## config.mk

```make
export PLATFORM = asap7
export DESIGN_NAME = plab1_imul_mul_arbiter_flat
export DESIGN_NICKNAME = d
export VERILOG_FILES = /design/src/rtl/plab1_imul_mul_arbiter_pkg.sv /design/src/rtl/plab1_imul_mul_arbiter_if.sv /design/src/rtl/plab1_imul_tag_queue.sv /design/src/rtl/plab1_imul_mul_arbiter.sv /design/src/flat_wrapper.sv
export SDC_FILE = /design/constraint.sdc
export NUM_CORES = 1
export LEC_CHECK = 0
export BUFFER_PORTS_ARGS = -buffer_cell BUFx3_ASAP7_75t_R
export CORE_UTILIZATION = 34
export CORNER = BC
export DETAILED_ROUTE_END_ITERATION = 7
export PLACE_DENSITY_LB_ADDON = 0.3
export SLEW_MARGIN = 20
export SYNTH_ARGS = -nofsm -noshare
export SYNTH_HDL_FRONTEND = slang
export SYNTH_SLANG_ARGS = --single-unit
```

## constraint.sdc

```tcl
# times in ps, capacitances in fF
create_clock -name clk -period 200 [get_ports clk]
set_input_delay 40 -clock clk [delete_from_list [all_inputs] [get_ports clk]]
set_output_delay 40 -clock clk [all_outputs]
set_load 2 [all_outputs]
```

## src/rtl/plab1_imul_mul_arbiter_pkg.sv

```systemverilog
// Shared message definitions for the two-port multiplier arbiter: request
// message layout, product width and the grant tag carried in the tag queue.
`ifndef PLAB1_IMUL_MULDIV_REQ_MSG_NBITS
`define PLAB1_IMUL_MULDIV_REQ_MSG_NBITS 67
`endif
`ifndef PLAB1_IMUL_ARB_TAG_NBITS
`define PLAB1_IMUL_ARB_TAG_NBITS 1
`endif

package plab1_imul_mul_arbiter_pkg;

    localparam int unsigned REQ_MSG_NBITS  = `PLAB1_IMUL_MULDIV_REQ_MSG_NBITS;
    localparam int unsigned ARB_TAG_NBITS  = `PLAB1_IMUL_ARB_TAG_NBITS;
    localparam int unsigned RESP_MSG_NBITS = 32;
    localparam int unsigned STAT_NBITS     = 16;

    typedef enum logic [2:0] {
        MULDIV_MUL  = 3'd0,
        MULDIV_DIV  = 3'd1,
        MULDIV_DIVU = 3'd2,
        MULDIV_REM  = 3'd3,
        MULDIV_REMU = 3'd4
    } muldiv_func_e;

    typedef struct packed {
        muldiv_func_e func;
        logic [31:0]  a;
        logic [31:0]  b;
    } muldiv_req_msg_t;

    typedef logic [ARB_TAG_NBITS-1:0] arb_tag_t;

endpackage

```

## src/rtl/plab1_imul_mul_arbiter_if.sv

```systemverilog
// Client-side and multiplier-side val/rdy channels of the arbiter.
interface plab1_imul_mul_arbiter_if;
    import plab1_imul_mul_arbiter_pkg::*;

    logic                       in0_val;
    logic                       in0_rdy;
    muldiv_req_msg_t            in0_msg;
    logic                       in1_val;
    logic                       in1_rdy;
    muldiv_req_msg_t            in1_msg;

    logic                       out0_val;
    logic                       out0_rdy;
    logic [RESP_MSG_NBITS-1:0]  out0_msg;
    logic                       out1_val;
    logic                       out1_rdy;
    logic [RESP_MSG_NBITS-1:0]  out1_msg;

    logic                       mul_req_val;
    logic                       mul_req_rdy;
    muldiv_req_msg_t            mul_req_msg;
    logic                       mul_resp_val;
    logic                       mul_resp_rdy;
    logic [RESP_MSG_NBITS-1:0]  mul_resp_msg;

    // Arbiter side
    modport slave (
        input  in0_val, in0_msg, in1_val, in1_msg,
        input  out0_rdy, out1_rdy,
        input  mul_req_rdy, mul_resp_val, mul_resp_msg,
        output in0_rdy, in1_rdy,
        output out0_val, out0_msg, out1_val, out1_msg,
        output mul_req_val, mul_req_msg, mul_resp_rdy
    );

    // Environment side: clients plus the multiplier
    modport master (
        output in0_val, in0_msg, in1_val, in1_msg,
        output out0_rdy, out1_rdy,
        output mul_req_rdy, mul_resp_val, mul_resp_msg,
        input  in0_rdy, in1_rdy,
        input  out0_val, out0_msg, out1_val, out1_msg,
        input  mul_req_val, mul_req_msg, mul_resp_rdy
    );

endinterface

```

## src/rtl/plab1_imul_tag_queue.sv

```systemverilog
// In-order FIFO of grant tags; depth must be a power of two so the
// pointers wrap naturally. Full/empty come from a registered count.
module plab1_imul_tag_queue
    import plab1_imul_mul_arbiter_pkg::*;
#(
    parameter int unsigned p_depth = 4
)(
    input  logic     clk,
    input  logic     reset,
    input  logic     enq_val,
    output logic     enq_rdy,
    input  arb_tag_t enq_msg,
    output logic     deq_val,
    input  logic     deq_rdy,
    output arb_tag_t deq_msg
);

    localparam int unsigned PTR_W = (p_depth > 1) ? $clog2(p_depth) : 1;
    localparam int unsigned CNT_W = $clog2(p_depth + 1);

    arb_tag_t           mem [p_depth];
    logic [PTR_W-1:0]   head;
    logic [PTR_W-1:0]   tail;
    logic [CNT_W-1:0]   count;
    logic               enq_fire;
    logic               deq_fire;

    assign enq_rdy  = (count != CNT_W'(p_depth));
    assign deq_val  = (count != '0);
    assign deq_msg  = mem[head];
    assign enq_fire = enq_val && enq_rdy;
    assign deq_fire = deq_rdy && deq_val;

    always_ff @(posedge clk) begin
        if (enq_fire) mem[tail] <= enq_msg;
    end

    always_ff @(posedge clk) begin
        if (reset) begin
            head  <= '0;
            tail  <= '0;
            count <= '0;
        end else begin
            if (enq_fire) tail <= tail + PTR_W'(1);
            if (deq_fire) head <= head + PTR_W'(1);
            if (enq_fire && !deq_fire)      count <= count + CNT_W'(1);
            else if (deq_fire && !enq_fire) count <= count - CNT_W'(1);
        end
    end

endmodule

```

## src/rtl/plab1_imul_mul_arbiter.sv

```systemverilog
// Round-robin sharing of one multiplier between two requesters, with
// in-order response steering. Grant counters exist only when
// PLAB1_IMUL_MUL_ARBITER_STATS_EN is defined.
module plab1_imul_mul_arbiter
    import plab1_imul_mul_arbiter_pkg::*;
#(
    parameter int unsigned p_max_outstanding = 4
)(
    input  logic                    clk,
    input  logic                    reset,
    plab1_imul_mul_arbiter_if.slave bus,
    output logic [STAT_NBITS-1:0]   stat_grants0,
    output logic [STAT_NBITS-1:0]   stat_grants1
);

    logic     prio;
    logic     grant;
    logic     can_issue;
    logic     req_xfer;
    logic     resp_xfer;
    logic     resp_ok;
    logic     head_rdy;
    logic     q_enq_rdy;
    logic     q_deq_val;
    arb_tag_t head;

    plab1_imul_tag_queue #(.p_depth(p_max_outstanding)) tag_q (
        .clk     (clk),
        .reset   (reset),
        .enq_val (req_xfer),
        .enq_rdy (q_enq_rdy),
        .enq_msg (arb_tag_t'(grant)),
        .deq_val (q_deq_val),
        .deq_rdy (resp_xfer),
        .deq_msg (head)
    );

    // Request grant and response steering; everything is gated off in reset
    always_comb begin
        grant = 1'b0;
        if (bus.in0_val && bus.in1_val) grant = prio;
        else if (bus.in1_val)           grant = 1'b1;

        can_issue       = !reset && bus.mul_req_rdy && q_enq_rdy;
        bus.mul_req_val = can_issue && (bus.in0_val || bus.in1_val);
        bus.mul_req_msg = grant ? bus.in1_msg : bus.in0_msg;
        bus.in0_rdy     = can_issue && !grant;
        bus.in1_rdy     = can_issue && grant;
        req_xfer        = bus.mul_req_val && bus.mul_req_rdy;

        resp_ok          = !reset && q_deq_val;
        head_rdy         = (head == arb_tag_t'(1)) ? bus.out1_rdy : bus.out0_rdy;
        bus.out0_val     = resp_ok && bus.mul_resp_val && (head == arb_tag_t'(0));
        bus.out1_val     = resp_ok && bus.mul_resp_val && (head == arb_tag_t'(1));
        bus.out0_msg     = bus.mul_resp_msg;
        bus.out1_msg     = bus.mul_resp_msg;
        bus.mul_resp_rdy = resp_ok && head_rdy;
        resp_xfer        = bus.mul_resp_val && bus.mul_resp_rdy;
    end

    // The requester just served drops to low priority
    always_ff @(posedge clk) begin
        if (reset)         prio <= 1'b0;
        else if (req_xfer) prio <= ~grant;
    end

`ifdef PLAB1_IMUL_MUL_ARBITER_STATS_EN
    always_ff @(posedge clk) begin
        if (reset) begin
            stat_grants0 <= '0;
            stat_grants1 <= '0;
        end else if (req_xfer) begin
            if (grant) stat_grants1 <= stat_grants1 + STAT_NBITS'(1);
            else       stat_grants0 <= stat_grants0 + STAT_NBITS'(1);
        end
    end
`else
    assign stat_grants0 = '0;
    assign stat_grants1 = '0;
`endif

    // Protocol sanity outside reset
    always @(posedge clk) begin
        if (!reset) begin
            assert (!$isunknown({bus.in0_val, bus.in1_val, bus.out0_rdy, bus.out1_rdy,
                                 bus.mul_req_rdy, bus.mul_resp_val}))
                else $error("arbiter: X on a control input");
            assert (!(bus.in0_rdy && bus.in1_rdy))
                else $error("arbiter: both requesters ready");
            assert (!(bus.mul_resp_val && !q_deq_val))
                else $error("arbiter: unexpected multiplier response with no outstanding tag");
        end
    end

endmodule

```

## src/flat_wrapper.sv

```systemverilog
// flat-port wrapper written by rule: the top's interface ports become plain ports
module plab1_imul_mul_arbiter_flat import plab1_imul_mul_arbiter_pkg::*;
#(
    parameter int unsigned p_max_outstanding = 4
)
  (clk, reset, stat_grants0, stat_grants1, bus_in0_val, bus_in0_msg, bus_in1_val, bus_in1_msg, bus_out0_rdy, bus_out1_rdy, bus_mul_req_rdy, bus_mul_resp_val, bus_mul_resp_msg, bus_in0_rdy, bus_in1_rdy, bus_out0_val, bus_out0_msg, bus_out1_val, bus_out1_msg, bus_mul_req_val, bus_mul_req_msg, bus_mul_resp_rdy);
  plab1_imul_mul_arbiter_if bus_i ();
  input  logic clk;
  input  logic reset;
  output logic [STAT_NBITS-1:0] stat_grants0;
  output logic [STAT_NBITS-1:0] stat_grants1;
  input wire logic [$bits(bus_i.in0_val)-1:0] bus_in0_val;
  input wire logic [$bits(bus_i.in0_msg)-1:0] bus_in0_msg;
  input wire logic [$bits(bus_i.in1_val)-1:0] bus_in1_val;
  input wire logic [$bits(bus_i.in1_msg)-1:0] bus_in1_msg;
  input wire logic [$bits(bus_i.out0_rdy)-1:0] bus_out0_rdy;
  input wire logic [$bits(bus_i.out1_rdy)-1:0] bus_out1_rdy;
  input wire logic [$bits(bus_i.mul_req_rdy)-1:0] bus_mul_req_rdy;
  input wire logic [$bits(bus_i.mul_resp_val)-1:0] bus_mul_resp_val;
  input wire logic [$bits(bus_i.mul_resp_msg)-1:0] bus_mul_resp_msg;
  output wire logic [$bits(bus_i.in0_rdy)-1:0] bus_in0_rdy;
  output wire logic [$bits(bus_i.in1_rdy)-1:0] bus_in1_rdy;
  output wire logic [$bits(bus_i.out0_val)-1:0] bus_out0_val;
  output wire logic [$bits(bus_i.out0_msg)-1:0] bus_out0_msg;
  output wire logic [$bits(bus_i.out1_val)-1:0] bus_out1_val;
  output wire logic [$bits(bus_i.out1_msg)-1:0] bus_out1_msg;
  output wire logic [$bits(bus_i.mul_req_val)-1:0] bus_mul_req_val;
  output wire logic [$bits(bus_i.mul_req_msg)-1:0] bus_mul_req_msg;
  output wire logic [$bits(bus_i.mul_resp_rdy)-1:0] bus_mul_resp_rdy;
  assign bus_i.in0_val = bus_in0_val;
  assign bus_i.in0_msg = bus_in0_msg;
  assign bus_i.in1_val = bus_in1_val;
  assign bus_i.in1_msg = bus_in1_msg;
  assign bus_i.out0_rdy = bus_out0_rdy;
  assign bus_i.out1_rdy = bus_out1_rdy;
  assign bus_i.mul_req_rdy = bus_mul_req_rdy;
  assign bus_i.mul_resp_val = bus_mul_resp_val;
  assign bus_i.mul_resp_msg = bus_mul_resp_msg;
  assign bus_in0_rdy = bus_i.in0_rdy;
  assign bus_in1_rdy = bus_i.in1_rdy;
  assign bus_out0_val = bus_i.out0_val;
  assign bus_out0_msg = bus_i.out0_msg;
  assign bus_out1_val = bus_i.out1_val;
  assign bus_out1_msg = bus_i.out1_msg;
  assign bus_mul_req_val = bus_i.mul_req_val;
  assign bus_mul_req_msg = bus_i.mul_req_msg;
  assign bus_mul_resp_rdy = bus_i.mul_resp_rdy;
  plab1_imul_mul_arbiter #(.p_max_outstanding(p_max_outstanding)) u_core (.clk(clk), .reset(reset), .bus(bus_i), .stat_grants0(stat_grants0), .stat_grants1(stat_grants1));
endmodule
```

==> summary.txt <==
status -> finished with violations
failing checks -> setup timing
GRT Util Overall -> 0.110
VDD IR max -> 3.35 mV
Seq/Total Area, Yosys -> 0.130
Remaining Overflow, GRT -> 0
post-synthesis xor/xnor area fraction -> 0.0218
CP endpoint kind -> output port
simple-gate share of the synthesized area -> 0.274
share of cells above drive strength 1 -> 0.697
# hold bufs at CTS -> 0
Startpoint Class -> register
worst r2r path cells -> 7
commonest cells after routing, fill and taps aside -> 229 x BUFx3, 74 x AND2x2, 70 x AO21x1
hold crit path type -> input pin to register
final worst-path cycle share -> 1.07
largest net degree at the start of global routing -> 37
fin nets -> 665
Layout fillers -> 530
RSZ-0062 raised after global routing -> true
routed wire length -> 1300 um
Worst Clk Skew -> 2.22 ps
Peak Freq -> 4680 MHz
CP Data Arrival Time -> 174 ps
Core ar. -> 90.3 um^2
Clk pin slew, worst setup/hold paths -> 18 ps
Crit path required time -> 160 ps
WL M3 -> 439 um
M2 wire length -> 400 um
area grow syn2layout -> 53.8%
Worst Hold Depth -> 3
DRC -> 0
max-slew violations -> 0
WL M4 -> 223 um
post-synthesis compound-gate area fraction -> 0.303
I/O Buffers -> 214
area of the die -> 135 um^2
Mapped Avg Cell Area -> 0.0951 um^2
design area -> 48.3 um^2
ant diodes -> 0
largest family of logic cells by synthesized area -> compound AO/OA/AOI/OAI gates
die width -> 11.6 um
Yosys reg bits -> 14
Non-Filler Instances -> 559
vias in the first global route -> 3240
Clock Sinks -> 14
initial core utilization -> 0.348
first-pass GRT wire length -> 1860 um
CTS Root Cell -> BUFx2
fin crit period -> 214 ps
Mapped Cells -> 330
worst setup path class -> register to output port
maxcap violations -> 0
# setup viols final -> 70
HPWL Detailed -> 1140 um
I/O pin count -> 343
num rows -> 35
gp weighted congestion -> 0.565
PnR worst setup slack -> -13.8 ps
Tightest Pin Transition -> 39.8 ps
CTS tree -> done
worst-skew pair later-pin latency -> 31 ps
leakage -> 0.0334 uW
synth warn -> 1
DP Area -> 46.6 um^2
DRT Pass-1 Iters -> 4
per-cell routed wire length -> 2.33 um
H-tree levels -> 1
max_slew headroom -> 0.876
Distinct cells, synth -> 27
violation count after the first detailed-route iteration -> 69
Final ANT Viol Nets -> 0
Post-Route Utilization -> 0.535
Adder-Cell Fraction of Synth Area -> 0
CTS Buffer Depth -> 2
synthesized cell area -> 31.4 um^2
placed instance count -> 544
via count -> 3398
vias per inst -> 6.08
commonest non-fill, non-tap cell in the layout -> BUFx3
Num CTS Buffers -> 3
worst-path maximum fanout -> 23
P per Cell Area -> 12700 nW/um^2
Die Y -> 11.6 um
Hold Vio Cnt, Final -> 0
## per-stage QoR
step                      setup TNS (ps)  worst slack, ps  hold slack (ps)  total power, uW
final                               -602            -13.8             25.7              613
after global placement                 0             8.06             45.8              535
after detailed placement               0             8.07             45.8              537
after CTS                           -596            -11.4             25.4              599
after global routing                -977            -16.7             25.0              633
after floorplan                        0             10.3             43.5              407
## what timing repair did
| item | in CTS | in global routing |
|---|---|---|
| setup buffers | 5 | 8 |
| setup endpoints to repair | 73 | 72 |
| pin swaps | 8 | 5 |
| resized for setup | 8 | 3 |
| cloned | 0 | 0 |
## logic make-up (layout without fill, tap and decap cells)
group / Yosys count / after routing
AO/OA/AOI/OAI: 96 / 96
other: 1 / 32
XOR/XNOR: 4 / 4
buffers and inverters: 119 / 247
flip-flops: 14 / 14
AND/OR/NAND/NOR: 96 / 96
## critical path, stage by stage (launching register included)
cell and delay [ps]:
DFFHQNx1 45, AOI21x1 18, BUFx6f 22, AND2x2 19, AO21x1 16, BUFx3 15
## per-layer routing
metal / vias to the layer above / GRT usage
M1: 1271 / -
M2: 1582 / 0.205
M3: 313 / 0.172
M4: 181 / 0.0736
M5: 49 / 0.0906
M6: 2 / 0.0248
M7: - / 0
## path summary, 6_finish.rpt
kind,slack [ps],end,from
worst max-delay path,-14,bus_mul_req_msg[57],u_core.prio$_SDFFE_PP0P_
worst min-delay path,26,u_core.prio$_SDFFE_PP0P_,reset
worst max register to register,11,u_core.tag_q.mem[3]$_DFFE_PP_,u_core.tag_q.count[1]$_SDFFE_PP0P_
worst min register to register,47,u_core.tag_q.mem[1]$_DFFE_PP_,u_core.tag_q.mem[1]$_DFFE_PP_
## synthesized netlist by cell type
library cell  instances  area, um^2
BUFx2               110        8.02
AND2x2               76        6.65
AO21x1               71        6.21
DFFHQNx1             14        4.08
OA21x2                8       0.816
INVx1                 7       0.306
AND3x1                5       0.437
OR3x1                 4       0.350
AOI211x1              3       0.525
NAND2x1               3       0.262
OA211x2               3       0.350
OR2x2                 3       0.262
XNOR2x1               3       0.525
AO211x2               2       0.467
AO21x2                2       0.204
AOI21x1               2       0.233
NAND2x2               2       0.292
NOR2x1                2       0.175
OAI21x1               2       0.233
AO221x1               1       0.146
AO22x1                1       0.131
AOI221x1              1       0.204
INVx2                 1      0.0583
INVx4                 1      0.0875
NOR3x1                1       0.160
TIELOx1               1      0.0437
XNOR2x2               1       0.160
## power breakdown
part           total, uW  internal, uW  leakage, uW  switching, uW
sequential           142           129      0.00224           13.3
combinational        418           257       0.0311            161
clock               52.3          20.4     0.000130           31.9
total                613           407       0.0334            206
## cell type report
class / count / area [um^2] / share of cell area
clock buffers: 3 / 0.219 / 0.00453
inverters: 9 / 0.467 / 0.00966
multi-input cells: 196 / 19.0 / 0.394
flip-flops and latches: 14 / 4.10 / 0.0848
well taps: 70 / 2.04 / 0.0423
tie cells: 32 / 1.40 / 0.0290
repair buffers: 235 / 21.0 / 0.435
Power figures use the tool's default switching activity.
